## config.mk

```make
export PLATFORM = asap7
export DESIGN_NAME = fp_divsqrt_iter
export DESIGN_NICKNAME = d
export VERILOG_FILES = /design/src/rtl/fp_divsqrt_iter.sv
export SDC_FILE = /design/constraint.sdc
export NUM_CORES = 1
export LEC_CHECK = 0
export BUFFER_PORTS_ARGS = -buffer_cell BUFx2_ASAP7_75t_R
export CAP_MARGIN = 20
export CORE_UTILIZATION = 25
export CORNER = BC
export DETAILED_ROUTE_END_ITERATION = 16
export PLACE_DENSITY_LB_ADDON = 0.1
export SETUP_SLACK_MARGIN = 30.0
export SYNTH_ARGS = -nofsm -noshare
export SYNTH_HDL_FRONTEND = slang
export SYNTH_SLANG_ARGS = --single-unit
```

## constraint.sdc

```tcl
# times in ps, capacitances in fF
create_clock -name clk -period 420 [get_ports clk]
set_clock_uncertainty 5 [all_clocks]
set_input_delay 84 -clock clk [delete_from_list [all_inputs] [get_ports clk]]
set_output_delay 84 -clock clk [all_outputs]
set_load 3 [all_outputs]
```

## src/rtl/fp_divsqrt_iter.sv

```systemverilog
// Iterative floating-point divide / square-root core.
// Radix-2 restoring division and restoring square root, one result bit per
// cycle. Special operands bypass the iteration and complete the cycle after
// accept. Rounding happens downstream of this block.
// Build option: define FP_DIVSQRT_ITER_SQRT_EN to include the sqrt datapath;
// without it op_sqrt is ignored and every request is a division.
module fp_divsqrt_iter #(
  parameter int unsigned EXPO_W = 11,
  parameter int unsigned FRAC_W = 52,
  parameter int unsigned ID_W   = 3
) (
  input  logic                clk,
  input  logic                rst,
  input  logic                new_request,
  input  logic                flush,
  input  logic                op_sqrt,
  input  logic [ID_W-1:0]     id_in,
  input  logic                rs1_sign,
  input  logic                rs2_sign,
  input  logic [EXPO_W-1:0]   rs1_expo,
  input  logic [EXPO_W-1:0]   rs2_expo,
  input  logic [FRAC_W-1:0]   rs1_frac,
  input  logic [FRAC_W-1:0]   rs2_frac,
  input  logic [3:0]          rs1_special,
  input  logic [3:0]          rs2_special,
  output logic                ready,
  output logic                wb_done,
  input  logic                wb_ack,
  output logic [ID_W-1:0]     wb_id,
  output logic                wb_sign,
  output logic [EXPO_W+1:0]   wb_expo,
  output logic [FRAC_W+2:0]   wb_mant,
  output logic                wb_sticky,
  output logic                wb_special,
  output logic                wb_nv,
  output logic                wb_dz
);

  localparam int unsigned N     = FRAC_W + 3;
  localparam int unsigned CNT_W = $clog2(N);
  localparam int unsigned EW    = EXPO_W + 2;
  localparam int unsigned RW    = N + 2;
  localparam int unsigned SP_SNAN = 3;
  localparam int unsigned SP_QNAN = 2;
  localparam int unsigned SP_INF  = 1;
  localparam int unsigned SP_ZERO = 0;
  localparam logic [EW-1:0]    BIAS      = EW'(2 ** (EXPO_W - 1) - 1);
  localparam logic [EW-1:0]    EXPO_MAX  = EW'(2 ** EXPO_W - 1);
  localparam logic [N-1:0]     MANT_QNAN = N'(1) << (N - 2);
  localparam logic [CNT_W-1:0] CNT_LAST  = CNT_W'(N - 1);

  typedef enum logic [1:0] {S_IDLE, S_BUSY, S_DONE} state_t;

  state_t           state_q, state_d;
  logic [CNT_W-1:0] cnt_q, cnt_d;
  logic [RW-1:0]    rem_q, rem_d;
  logic [N-1:0]     quo_q, quo_d;
  logic [N-1:0]     dsor_q, dsor_d;
  logic [EW-1:0]    expo_q, expo_d;
  logic [ID_W-1:0]  id_q, id_d;
  logic             sign_q, sign_d;
  logic             sticky_q, sticky_d;
  logic             special_q, special_d;
  logic             nv_q, nv_d;
  logic             dz_q, dz_d;

  logic             accept;
  logic             sp_nv, sp_nan, sp_dz, sp_inf, sp_any, sp_sign;
  logic             div_ge;
  logic [RW-1:0]    div_r, div_rem;

`ifdef FP_DIVSQRT_ITER_SQRT_EN
  logic [2*N-1:0]        rad_q, rad_d;
  logic                  sqrt_q, sqrt_d;
  logic [2*N-1:0]        rad_init;
  logic signed [EW-1:0]  sq_unb, sq_half;
  logic [EW-1:0]         sq_expo;
  logic [N+3:0]          sq_acc, sq_trial, sq_r;
  logic                  sq_ge;
`else
  // op_sqrt has no effect when the sqrt datapath is compiled out
  logic unused_op_sqrt;
  assign unused_op_sqrt = op_sqrt;
`endif

  assign ready   = (state_q == S_IDLE) | ((state_q == S_DONE) & wb_ack);
  assign accept  = new_request & ready & ~flush;
  assign wb_done = (state_q == S_DONE);

  // Classify the incoming request: invalid, NaN, divide-by-zero, infinity, zero
  always_comb begin
    sp_nv   = rs1_special[SP_SNAN] | rs2_special[SP_SNAN]
            | (rs1_special[SP_ZERO] & rs2_special[SP_ZERO])
            | (rs1_special[SP_INF] & rs2_special[SP_INF]);
    sp_nan  = sp_nv | rs1_special[SP_QNAN] | rs2_special[SP_QNAN];
    sp_dz   = ~sp_nan & rs2_special[SP_ZERO] & ~rs1_special[SP_ZERO] & ~rs1_special[SP_INF];
    sp_inf  = ~sp_nan & (rs1_special[SP_INF] | sp_dz);
    sp_any  = (|rs1_special) | (|rs2_special);
    sp_sign = rs1_sign ^ rs2_sign;
`ifdef FP_DIVSQRT_ITER_SQRT_EN
    if (op_sqrt) begin
      sp_nv   = rs1_special[SP_SNAN] | (rs1_sign & ~rs1_special[SP_ZERO] & ~rs1_special[SP_QNAN]);
      sp_nan  = sp_nv | rs1_special[SP_QNAN];
      sp_dz   = 1'b0;
      sp_inf  = ~sp_nan & rs1_special[SP_INF];
      sp_any  = (|rs1_special) | rs1_sign;
      sp_sign = rs1_sign;
    end
`endif
  end

  // One restoring-division step: subtract divisor when it fits, shift remainder
  always_comb begin
    div_ge  = rem_q >= {2'b00, dsor_q};
    div_r   = div_ge ? (rem_q - {2'b00, dsor_q}) : rem_q;
    div_rem = RW'({div_r, 1'b0});
  end

`ifdef FP_DIVSQRT_ITER_SQRT_EN
  // Radicand alignment, halved exponent and one restoring square-root step
  always_comb begin
    sq_unb   = EW'(rs1_expo) - BIAS;
    sq_half  = sq_unb >>> 1;
    sq_expo  = EW'(sq_half) + BIAS;
    rad_init = sq_unb[0] ? {1'b1, rs1_frac, {(FRAC_W + 5){1'b0}}}
                         : {2'b01, rs1_frac, {(FRAC_W + 4){1'b0}}};
    sq_acc   = {rem_q, rad_q[2*N-1 -: 2]};
    sq_trial = {2'b00, quo_q, 2'b01};
    sq_ge    = sq_acc >= sq_trial;
    sq_r     = sq_ge ? (sq_acc - sq_trial) : sq_acc;
  end
`endif

  // Next state and iteration counter; flush overrides everything
  always_comb begin
    state_d = state_q;
    cnt_d   = '0;
    unique case (state_q)
      S_IDLE: if (accept) state_d = sp_any ? S_DONE : S_BUSY;
      S_BUSY: begin
        if (cnt_q == CNT_LAST) state_d = S_DONE;
        else                   cnt_d   = cnt_q + CNT_W'(1);
      end
      S_DONE: if (wb_ack) state_d = accept ? (sp_any ? S_DONE : S_BUSY) : S_IDLE;
      default: state_d = S_IDLE;
    endcase
    if (flush) state_d = S_IDLE;
  end

  // Datapath: load operands on accept, iterate while busy, hold otherwise
  always_comb begin
    rem_d     = rem_q;
    quo_d     = quo_q;
    dsor_d    = dsor_q;
    expo_d    = expo_q;
    id_d      = id_q;
    sign_d    = sign_q;
    sticky_d  = sticky_q;
    special_d = special_q;
    nv_d      = nv_q;
    dz_d      = dz_q;
`ifdef FP_DIVSQRT_ITER_SQRT_EN
    rad_d     = rad_q;
    sqrt_d    = sqrt_q;
`endif
    if (accept) begin
      id_d      = id_in;
      special_d = sp_any;
      sticky_d  = 1'b0;
      nv_d      = sp_any & sp_nv;
      dz_d      = sp_any & sp_dz;
      rem_d     = {2'b00, 1'b1, rs1_frac, 2'b00};
      dsor_d    = {1'b1, rs2_frac, 2'b00};
      quo_d     = '0;
      sign_d    = sp_sign;
      expo_d    = EW'(rs1_expo) - EW'(rs2_expo) + BIAS;
`ifdef FP_DIVSQRT_ITER_SQRT_EN
      sqrt_d    = op_sqrt;
      rad_d     = rad_init;
      if (op_sqrt) begin
        rem_d  = '0;
        expo_d = sq_expo;
      end
`endif
      if (sp_any) begin
        if (sp_nan) begin
          sign_d = 1'b0;
          expo_d = EXPO_MAX;
          quo_d  = MANT_QNAN;
        end else if (sp_inf) begin
          expo_d = EXPO_MAX;
        end else begin
          expo_d = '0;
        end
      end
    end else if (state_q == S_BUSY) begin
`ifdef FP_DIVSQRT_ITER_SQRT_EN
      if (sqrt_q) begin
        rem_d = RW'(sq_r);
        quo_d = {quo_q[N-2:0], sq_ge};
        rad_d = {rad_q[2*N-3:0], 2'b00};
      end else begin
        rem_d = div_rem;
        quo_d = {quo_q[N-2:0], div_ge};
      end
`else
      rem_d = div_rem;
      quo_d = {quo_q[N-2:0], div_ge};
`endif
      if (cnt_q == CNT_LAST) sticky_d = |rem_d;
    end
  end

  // Control state register with synchronous reset
  always_ff @(posedge clk) begin
    if (rst) begin
      state_q <= S_IDLE;
      cnt_q   <= '0;
    end else begin
      state_q <= state_d;
      cnt_q   <= cnt_d;
    end
  end

  // Datapath registers, no reset needed
  always_ff @(posedge clk) begin
    rem_q     <= rem_d;
    quo_q     <= quo_d;
    dsor_q    <= dsor_d;
    expo_q    <= expo_d;
    id_q      <= id_d;
    sign_q    <= sign_d;
    sticky_q  <= sticky_d;
    special_q <= special_d;
    nv_q      <= nv_d;
    dz_q      <= dz_d;
`ifdef FP_DIVSQRT_ITER_SQRT_EN
    rad_q     <= rad_d;
    sqrt_q    <= sqrt_d;
`endif
  end

  assign wb_id      = id_q;
  assign wb_sign    = sign_q;
  assign wb_expo    = expo_q;
  assign wb_mant    = quo_q;
  assign wb_sticky  = sticky_q;
  assign wb_special = special_q;
  assign wb_nv      = nv_q;
  assign wb_dz      = dz_q;

endmodule
```

## Yosys cells after proc, flatten, opt, wreduce, memory -nomap -nowiden

Index checks and enable logic that the tools add are counted.

| storage, ports and cells | value |
|---|---|
| memory bits (writable) | 0 |
| bits in latches | 0 |
| bits in registers | 192 |
| output and inout port bits | 78 |
| memories | 0 |
| word-level logic and storage cells | 76 |
| memory bits (read-only) | 0 |
| input bits | 145 |

| cells by class | value |
|---|---|
| bitwise operators | 25 |
| reductions and logical operators | 9 |
| eq/ne operators | 6 |
| $add $sub $neg | 4 |
| multipliers | 0 |
| div/mod/pow operators | 0 |
| multiplexer cells | 18 |
| shift operators | 0 |
| magnitude comparators | 1 |

Operators with widths:

| cell | number |
|---|---|
| 54-bit 2-to-1 mux | 4 |
| 55-bit 2-to-1 mux | 2 |
| 57-bit by 55-bit >= comparator with 1-bit output | 1 |
| 56-bit 2-to-1 mux | 1 |
| 56-bit OR reduction | 1 |
| 56-bit by 55-bit subtractor with 56-bit output | 1 |
| 11-bit 2-to-1 mux | 2 |
| 12-bit by 11-bit adder with 13-bit output (second input constant) | 1 |
| 13-bit 2-to-1 mux | 1 |
| 11-bit by 11-bit subtractor with 12-bit output | 1 |
| 1-bit bitwise AND | 11 |
| 2-bit 2-to-1 mux | 5 |
| 1-bit OR | 8 |
| 4-bit OR reduction | 2 |
| 6-bit by 1-bit adder with 6-bit output (second input constant) | 1 |
| 6-bit equality test (second input constant) | 1 |
| 2-bit case mux with 3 select lines | 1 |
| 1-bit inverter | 5 |
| 2-bit != test (second input constant) | 2 |
| 3-bit AND reduction | 1 |
| 3-bit OR reduction | 1 |
| 2-bit by 1-bit equality test with 1-bit output (second input constant) | 1 |
| 2-bit equality test (second input constant) | 1 |
| 2-bit logical NOT | 1 |
| 6 further kinds | 7 |

## Logic depth before layout (Yosys ltp)

Gate-level depths: netlist (run 1).

| logic depth | value |
|---|---|
| depth after elaboration | 14 |
| depth in mapped cells | 18 |
| depth with buffers taken out | 18 |

## Worst setup path after synthesis (run 1)

No wires, ideal clock.

| path | value |
|---|---|
| path type | input-to-reg |
| from | in rs1_expo[0] |
| to | reg expo_q[11] (netlist: wb_expo[11]) |
| required time | 399.7 ps |
| stages on the path | 18 |
| setup slack | 12.0 ps |
| buffers on the path | 0 |
| setup time | 15.3 ps |
| data arrival time | 387.7 ps |
| path through | INVx1 > NAND2x1 > MAJx2 > FAx1 > INVx1 > FAx1 > INVx1 > FAx1 > INVx1 > FAx1 > XNOR2x2 > XNOR2x2 > NOR2x1 > NAND2x1 > OR3x1 > NAND2x1 > XNOR2x2 > AO22x1 |

| between the ends | value |
|---|---|
| cells in the longest elaborated chain, start to end | 3 |

Ends and longest elaborated chain:

| item | RTL line | RTL |
|---|---|---|
| from (decl) | 20 | `input logic [EXPO_W-1:0] rs1_expo,` |
| 11-bit by 11-bit subtractor with 12-bit output | 176 | `expo_d = EW'(rs1_expo) - EW'(rs2_expo) + BIAS;` |
| 12-bit by 11-bit adder with 13-bit output | 176 |  |
| 13-bit 2-to-1 mux | 185 | `if (sp_any) begin` |
| to (signal assigned) | 230 | `expo_q <= expo_d;` |
| to (decl) | 59 | `logic [EW-1:0] expo_q, expo_d;` |

Every way passes these cells.
A chain may end at the register's enable or synchronous reset.

## Worst setup path in the final report (run 1)

| path | value |
|---|---|
| from | reg dsor_q[51] |
| to | reg sticky_q (netlist: wb_sticky) |

| between the ends | value |
|---|---|
| cells in the longest elaborated chain, start to end | 3 |
| elaborated cells between the ends (all ways) | 4 |
| classes of those cells | 1 x add/sub; 1 x order compare; 1 x mux; 1 x reduce/logical |

Ends and longest elaborated chain:

| item | RTL line | RTL |
|---|---|---|
| from (decl) | 58 | `logic [N-1:0] dsor_q, dsor_d;` |
| from (signal assigned) | 229 | `dsor_q <= dsor_d;` |
| 56-bit by 55-bit subtractor with 56-bit output / 57-bit by 55-bit >= comparator with 1-bit output (equally long branches) | 115, 114 |  |
| 56-bit 2-to-1 mux (*) | 115 | `div_r = div_ge ? (rem_q - {2'b00, dsor_q}) : rem_q;` |
| 56-bit OR reduction (*) | 210 | `if (cnt_q == CNT_LAST) sticky_d = \|rem_d;` |
| to (signal assigned) | 233 | `sticky_q <= sticky_d;` |
| to (decl) | 62 | `logic sticky_q, sticky_d;` |

Every way passes the cells marked *; elsewhere a longest branch is shown, timed or not.

==> results of run 1 <==
-- worst paths after layout --
| path | endpoint | start | cells past startpoint | slack (ps) |
|---|---|---|---|---|
| max | wb_sticky | dsor_q[51] | 15 | 34 |
| min | rem_q[48] | rs1_frac[46] | 3 | 26 |
| max reg2reg | wb_sticky | dsor_q[51] | 15 | 34 |
| min reg2reg | wb_dz | wb_dz | 1 | 30 |
-- power breakdown --
| part | leakage, nW | switching, mW | internal, mW |
|---|---|---|---|
| combinational | 134 | 0.811 | 0.882 |
| sequential | 30.8 | 0.0637 | 0.772 |
| clock | 7.16 | 0.343 | 0.436 |
| total | 172 | 1.22 | 2.09 |
-- repair_timing --
action,CTS,global route
cloned,1,0
setup endpoints to repair,1,1
setup buffers,37,35
resized for setup,29,19
pin swaps,31,38
-- layout make-up --
cell class	instances	area share, %
tap	263	3.080
timing repair buffer	394	12.89
inverter	194	3.525
sequential	191	22.46
clock inverter	11	0.7847
clock buffer	21	2.430
multi-input combinational	1213	54.83
-- cell families after synthesis --
group                      synth area share [%]
AOI/OAI and AO/OA                         30.73
and+or+nand+nor                           21.51
buffers and inverters                     7.101
DFF                                       27.15
xor gates and xnor gates                  11.09
adders and majority gates                 2.417
-- registers in the layout, summed over array words and instances, names as in the netlist, 2 cells and up --
register  count
cnt_q         6
dsor_q       52
rem_q        55
state_q       2
wb_expo      13
wb_id         3
wb_mant      55
-- layer usage --
metal	global-route usage, %	up-vias
M3	16.85	774
M1	-	6540
M7	0	-
M6	0	0
M5	1.993	0
M2	19.83	9695
M4	3.167	146
-- per-stage QoR --
step           cells  utilization, %
6_report        2287           30.74
5_1_grt         2287           30.74
4_1_cts         2252           30.26
3_5_place_dp    2182           28.73
3_3_place_gp    2182           28.73
2_1_floorplan   1669               -
-- placed cells by master, fill, tap and decap left out, drive strengths merged, types with 32 or more instances in the layout --
cell type,count
AND2,150
AND3,74
AND4,32
AO21,205
AO221,53
AOI21,37
BUF,415
DFFHQN,191
INV,202
NAND2,78
NOR2,53
OA21,104
OA211,54
XNOR2,124
-- critical path, cell delays in order, from the launching register on --
cell and delay (ps):
DFFHQNx1 48, XNOR2x1 23, AND2x4 18, AND2x4 14, AND4x2 28, OA21x2 18
OR4x1 22, OA31x2 32, BUFx6f 17, BUFx6f 13, AND3x1 20, XNOR2x2 25
AND4x1 23, AND5x1 30, AND5x2 29, AOI211x1 9
==> results.md, run 1 <==
- Worst-Skew Late Latency: 65 ps
- Run status: completed
- Area occupied by multi-input gates: 136.5 um2
- Most frequent cell after synthesis: AO21x1
- Drc violations: 0
- Mapped Area: 205.1 um2
- WL M3: 3.185 mm
- Min Tclk post-route: 385.8 ps
- Core footprint: 809.8 um2
- Placer Congestion: 0.5917
- CTS tree: built
- Register area share after synthesis: 27.15%
- Num CTS Buffers: 17
- List of most frequent post-synthesis cells: AO21x1 (203), DFFHQNx1 (191), INVx1 (189)
- Ant diodes: 0
- DR iter-0 viols: 404
- Final Routed Wirelength: 6.798 mm
- Crit path capture type: flop
- YS warnings: 1
- ANT nets after route: 0
- PwrDens: 13280 mW/mm2
- Maximum VDD drop: 0.005329 V
- Largest net degree at the start of global routing: 77
- Global route overflow: 0
- Mean Syn Cell Area: 0.1229 um2
- Netlist cell types: 49
- Post-synth top area share: 27.15%
- Clock tree buffer depth: 2
- Fin. Hold Viols: 0
- Relative slew slack: 54.62%
- Slew Viols, Final: 0
- Vias in the first global route: 15490
- Std cell rows: 105
- Layout cell share with drive strength beyond 1: 49.56%
- Final setup vio count: 0
- Fill count: 3942
- Pre-CTS setup slack: -7.892 ps
- RSZ-0062 raised after global routing: true
- Clock root cell: BUFx8
- WHS: 26.36 ps
- Top Ports: 223
- Req. time, crit path: 471 ps
- Async set-reset flop share out of synthesis: 0%
- Die X-Extent: 30.64 um
- Area grow syn2layout: 21.38%
- Synth area leaders: DFFHQNx1 (27%), XNOR2x2 (9.0%), AO21x1 (8.7%)
- Top_reg_cell synth: DFFHQNx1
- Finished Cell Area: 249.0 um2
- Mapped Nets: 1819
- Hold Crit Class: in2reg
- Number of synthesized register bits: 191
- Max-cap violations: 0
- M4 routed WL: 548 um
- Overall Global Routing Usage: 8.584%
- DR pass1 iterations: 4
- CP Launch Type: flop
- Clock sink count: 191
- Setup_tns: 0 ps
- Critical Path Fanout Max: 4
- Die area: 939.0 um2
- Number of buffers inserted by port buffering: 221
- M2 wire length: 2.882 mm
- # hold bufs at CTS: 0
- Fmax: 2592 MHz
- Period utilisation layout: 91.86%
- Drt via density: 7.501
- Dpl cell area: 232.7 um2
- Initial core utilization: 25.33%
- Sequential cell area: 55.93 um2
- First-pass GRT wire length: 9.618 mm
- Top cell type by total area after synthesis: DFFHQNx1
- Leakage: 172.3 nW
- Final-stage net count: 2161
- Worst Setup Path Type: reg2reg
- Syn Inst Count: 1669
- CP arrival: 437 ps
- Actual slew at the worst max-slew pin: 145.2 ps
- Wire per inst: 2.972 um
- Max H-tree Level: 4
- Clock transition at the registers of the reported paths: 13 ps
- Vias: 17160
- Overall power: 3.307 mW
- Chip height: 30.64 um
- Final setup margin: 34.20 ps
- Dpl hpwl: 5.285 mm
- DR top layer: M5
No activity file was read; power rests on OpenSTA's default activity.
==> run 2: changes to the inputs <==
--- a/config.mk
+++ b/config.mk
@@ -10,7 +10,9 @@
 export CORE_UTILIZATION = 25
 export CORNER = BC
 export DETAILED_ROUTE_END_ITERATION = 16
+export GPL_ROUTABILITY_DRIVEN = 0
 export PLACE_DENSITY_LB_ADDON = 0.1
+export REMOVE_ABC_BUFFERS = 1
 export SETUP_SLACK_MARGIN = 30.0
 export SYNTH_ARGS = -nofsm -noshare
 export SYNTH_HDL_FRONTEND = slang
==> run 2 against run 1 <==
Maximum frequency shrank 0.60%. Clock power decreased by 0.9%. Total power fell by 0.43%. Cell count shrank 0.48%. Global-route usage fell by 0.17 points. Largest cell class unchanged.
==> results.md, run 2 (synthesized netlist as in run 1, its figures left out) <==
- ANT nets after route: 0
- Drt via density: 7.368
- Critical Path Fanout Max: 12
- Crit path capture type: flop
- Max-cap violations: 0
- DR pass1 iterations: 4
- Clock root cell: BUFx8
- Commonest non-fill, non-tap cell in the layout: BUFx2
- Logic pwr share: 51.2%
- Setup_tns: 0 ps
- Area grow syn2layout: 21.52%
- WHS: 24.97 ps
- Vias: 16770
- Sequential cell area: 55.90 um2
- Fin. Hold Viols: 0
- R2R setup slack: 32 ps
- Commonest cells after routing, fill and taps aside: BUFx2 (221), AO21x1 (200), INVx1 (184)
- Worst Setup Path Type: reg2reg
- Largest net degree at the start of global routing: 73
- Clock tree buffer depth: 2
- Run status: completed
- RSZ-0062 raised after global routing: true
- Leakage: 171.4 nW
- Int Pwr: 2.057 mW
- Top Ports: 223
- Layout cell share with drive strength beyond 1: 49.13%
- Initial core utilization: 25.33%
- CP arrival: 441 ps
- Actual slew at the worst max-slew pin: 137.3 ps
- First-pass GRT wire length: 9.463 mm
- Final-stage net count: 2150
- DR iter-0 viols: 395
- Slew Viols, Final: 0
- CTS tree: built
- Core footprint: 809.8 um2
- Fill count: 4019
- Std cell rows: 105
- Vias in the first global route: 15370
- Num CTS Buffers: 17
- Max H-tree Level: 4
- Clock Power Share: 23.4%
- Net Sw Frac: 37.54%
- Req. time, crit path: 473 ps
- Die X-Extent: 30.64 um
- Final Routed Wirelength: 6.637 mm
- WHS Path Cells: 2
- Part of the power in registers: 25.4%
- Period utilisation layout: 92.41%
- Drc violations: 0
- Ant diodes: 0
- Fmax: 2577 MHz
- Min Tclk post-route: 388.1 ps
- Area occupied by multi-input gates: 136.5 um2
- CP Launch Type: flop
- Dpl hpwl: 5.129 mm
- Relative slew slack: 57.10%
- Chip height: 30.64 um
- Clock transition at the registers of the reported paths: 16 ps
- Reg2Reg Depth: 15
- Hold Crit Class: in2reg
- Die area: 939.0 um2
- Final setup vio count: 0
- Wire per inst: 2.916 um
- Switch Pwr: 1.236 mW
- Number of buffers inserted by port buffering: 221
- PwrDens: 13210 mW/mm2
- Overall power: 3.293 mW
- Maximum VDD drop: 0.005503 V
- Worst-Skew Late Latency: 67 ps
- Global route overflow: 0
- Clock sink count: 191
- Overall Global Routing Usage: 8.414%
- Finished Core Util: 30.78%
## run 2: changes by cell type in the layout (fill, tap and decap cells not counted), moves of 3 or more
cell | previous run | this run
AND2x2 | 137 | 140
AND2x4 | 13 | 10
BUFx6f | 14 | 18
BUFx3 | 158 | 142
## run 2: worst paths after layout
| path | startpoint | to |
|---|---|---|
| setup reg to reg | dsor_q[44] | wb_sticky |
| hold reg to reg | wb_dz | wb_dz |
| hold / removal | rs2_frac[14] | dsor_q[16] |
| setup / recovery | dsor_q[44] | wb_sticky |
## run 2: what timing repair did
| action | 4_1_cts | 5_1_grt |
|---|---|---|
| setup endpoints to repair | 1 | 1 |
| resized for setup | 27 | 24 |
| pin swaps | 33 | 19 |
| hold buffers | 0 | 0 |
| cloned | 2 | 0 |
| setup buffers | 30 | 24 |
## run 2: per-layer routing
layer	wire length, um	global-route usage [%]	vias up
M3	2965	15.61	718
M5	199	2.065	0
M7	0	0	-
M1	-	-	6514
M4	495	3.035	150
M2	2977	20.48	9388
M6	0	0	0
## run 2: through the flow
| stage | setup WS [ps] | std cells | area [um2] |
|---|---|---|---|
| after floorplan | -239.5 | 1597 | 199.1 |
| after global placement | -10.56 | 2188 | 233.0 |
| after detailed placement | -9.190 | 2188 | 233.0 |
| after CTS | 30.58 | 2252 | 245.8 |
| after global routing | 27.53 | 2276 | 249.3 |
| final | 31.89 | 2276 | 249.3 |
## run 2: cell type report
type,count,area share [%]
timing repair buffer,384,12.76
sequential,191,22.43
clock inverter,15,1.392
inverter,194,3.474
tap,263,3.077
clock buffer,17,2.129
multi-input combinational,1212,54.74
## run 2: critical path: stages, from the launching register on
cell and delay, ps:
DFFHQNx1 43, XNOR2x2 31, AND2x4 16, OA21x2 16, OA21x2 20, OA21x2 17
OR4x1 33, OA31x2 29, BUFx6f 19, BUFx12f 15, OR3x1 21, OA31x2 20
AOI211x1 15, AND5x1 32, AND5x2 32, AOI211x1 9
## run 2: power groups by stage
stage          clock network [mW]  registers, mW  logic, mW
2_1_floorplan                   0          0.860       1.22
3_3_place_gp                    0          0.857       1.57
4_1_cts                     0.794          0.836       1.64
6_report                    0.772          0.835       1.69
5_1_grt                     0.814          0.839       1.76
3_5_place_dp                    0          0.856       1.56
==> run 3: changes to the inputs <==
--- a/config.mk
+++ b/config.mk
@@ -14,6 +14,7 @@
 export PLACE_DENSITY_LB_ADDON = 0.1
 export REMOVE_ABC_BUFFERS = 1
 export SETUP_SLACK_MARGIN = 30.0
+export SKIP_CTS_REPAIR_TIMING = 1
 export SYNTH_ARGS = -nofsm -noshare
 export SYNTH_HDL_FRONTEND = slang
 export SYNTH_SLANG_ARGS = --single-unit
==> constraint.sdc (replaced) <==
# times in ps, capacitances in fF
create_clock -name clk -period 381 [get_ports clk]
set_clock_uncertainty 5 [all_clocks]
set_input_delay 76.2 -clock clk [delete_from_list [all_inputs] [get_ports clk]]
set_output_delay 76.2 -clock clk [all_outputs]
set_load 3 [all_outputs]
==> run 3 against run 2 <==
Sequential power up 9.1%. Routed wire length increased by 2.9%. Clock power rose by 15%. Maximum frequency is 0.79% lower. Critical endpoint unchanged. The run now ends with negative setup slack unresolved. Die area stayed put. Hold slack worse by 13 ps. Highest routed layer unchanged. Worst setup slack got worse by 42 ps. Core utilization rose by 2.2 points. Largest cell class unchanged. First-iteration DRC count fell by 10%. Largest power group unchanged.
==> results.md, run 3 (synthesized netlist as in run 1, its figures left out) <==
- PwrDens: 14690 mW/mm2
- Reg-to-Reg End: wb_sticky
- Chip height: 30.64 um
- Crit path capture type: flop
- Clock root cell: BUFx8
- Largest net degree at the start of global routing: 73
- Period utilisation layout: 102.7%
- RSZ-0062 raised after global routing: true
- Num CTS Buffers: 17
- Max H-tree Level: 4
- Critical Path Fanout Max: 6
- Die area: 939.0 um2
- Overall Global Routing Usage: 8.572%
- Fill count: 4109
- Layout cell share with drive strength beyond 1: 52.71%
- GRT busiest layer: M2
- Finished Core Util: 33.00%
- Wire per inst: 2.777 um
- Fmax: 2556 MHz
- Vias in the first global route: 16210
- Max-cap violations: 0
- CP arrival: 443 ps
- Worst-Skew Late Latency: 72 ps
- Area occupied by multi-input gates: 137.0 um2
- GR Util M2: 20.64%
- Run status: complete, but fails checks
- Pre-CTS setup slack: -42.54 ps
- Actual slew at the worst max-slew pin: 166.1 ps
- R2R Path Start: dsor_q[49]
- Worst Hold Launch: rs2_frac[18]
- Relative slew slack: 48.10%
- Drt via density: 7.161
- Min Tclk post-route: 391.2 ps
- Area grow syn2layout: 30.28%
- R2R setup slack: -10 ps
- Initial core utilization: 25.33%
- Hold EP: dsor_q[20]
- DR iter-0 viols: 355
- Final setup vio count: 1
- Hold Crit Class: in2reg
- Commonest cells after routing, fill and taps aside: BUFx3 (320), BUFx2 (221), AO21x1 (201)
- Commonest non-fill, non-tap cell in the layout: BUFx3
- Sequential cell area: 55.75 um2
- Number of buffers inserted by port buffering: 221
- Reg2Reg Depth: 15
- First-pass GRT wire length: 9.697 mm
- Slew Viols, Final: 0
- Drc violations: 0
- WHS Path Cells: 2
- Final setup margin: -10.19 ps
- CTS tree: built
- Top Ports: 223
- Fin. Hold Viols: 0
- Dpl hpwl: 5.303 mm
- Die X-Extent: 30.64 um
- Final-stage net count: 2334
- Vias: 17620
- Clock transition at the registers of the reported paths: 15 ps
- Req. time, crit path: 433 ps
- Std cell rows: 105
- Clock sink count: 191
- Dpl cell area: 250.7 um2
- GR Layer Usage M3: 16.35%
- ANT nets after route: 0
- Leakage: 186.6 nW
- Ant diodes: 0
- GRT M4 Usage: 2.990%
- Maximum VDD drop: 0.005628 V
- DR pass1 iterations: 4
- Global route overflow: 0
- Worst Setup Path Type: reg2reg
- Final Routed Wirelength: 6.832 mm
- Core footprint: 809.8 um2
- Failing checks: negative setup slack
- Finished Cell Area: 267.2 um2
- CP Launch Type: flop
- Clock tree buffer depth: 2
## run 3: changes by cell type in the layout (fill, tap and decap cells not counted), moves of 4 or more
cell        delta
AND2x2         -5
AND2x4         +5
BUFx3        +178
CKINVDCx10     +4
DFFHQNx1      +10
DFFHQNx2      -10
## run 3: how the worst max path moves through the flow
stage | from | end | slack, ps | cells after the start
floorplan | wb_ack | rem_q[12] | -271 | 5
global placement | rs1_expo[0] | wb_expo[11] | -42 | 19
detailed placement | rs1_expo[0] | wb_expo[11] | -43 | 19
CTS | rem_q[40] | wb_sticky | -22 | 15
global route | dsor_q[49] | wb_sticky | -19 | 15
finish | dsor_q[49] | wb_sticky | -10 | 15
## run 3: final cells by class
| class | instances | share of cell area, % |
|---|---|---|
| multi-input cells | 1213 | 51.28 |
| flip-flops and latches | 191 | 20.86 |
| repair buffers | 567 | 18.00 |
| inverters | 194 | 3.241 |
| well taps | 263 | 2.870 |
| clock buffers | 17 | 1.986 |
| clock inverters | 15 | 1.762 |
## run 3: worst max-delay path, cell delays in order, from the launching register on
cell and delay [ps]:
DFFHQNx1 48, XNOR2x2 27, AND2x4 15, AND2x4 14, AND4x2 29, OA21x2 17, OR4x1 14, OA31x2 36
BUFx12f 19, BUFx12f 13, AND4x2 24, AO221x1 20, OA31x2 24, AND5x2 30, AND5x2 32, AOI211x1 9
## run 3: stage by stage
step / cells / total power [mW] / setup TNS, ps / hold WS [ps]
after floorplan: 1597 / 2.297 / -16994 / 29.02
after global placement: 2388 / 2.934 / -169.5 / 29.89
after detailed placement: 2388 / 2.928 / -173.7 / 29.94
after CTS: 2420 / 3.825 / -21.82 / 9.471
after global routing: 2460 / 4.059 / -20.36 / 5.143
final: 2460 / 3.926 / -10.19 / 11.78
## run 3: metal layers
metal	wire length, um	vias up
M7	0	-
M6	0	0
M5	168	0
M4	512	131
M3	3115	747
M2	3036	9852
M1	-	6885
## run 3: report_power, final
part / internal (mW) / leakage, nW / total, mW / switching (mW)
sequential: 0.847 / 30.3 / 0.911 / 0.0637
combinational: 1.17 / 149 / 2.12 / 0.957
clock: 0.460 / 7.51 / 0.891 / 0.430
total: 2.47 / 187 / 3.93 / 1.45
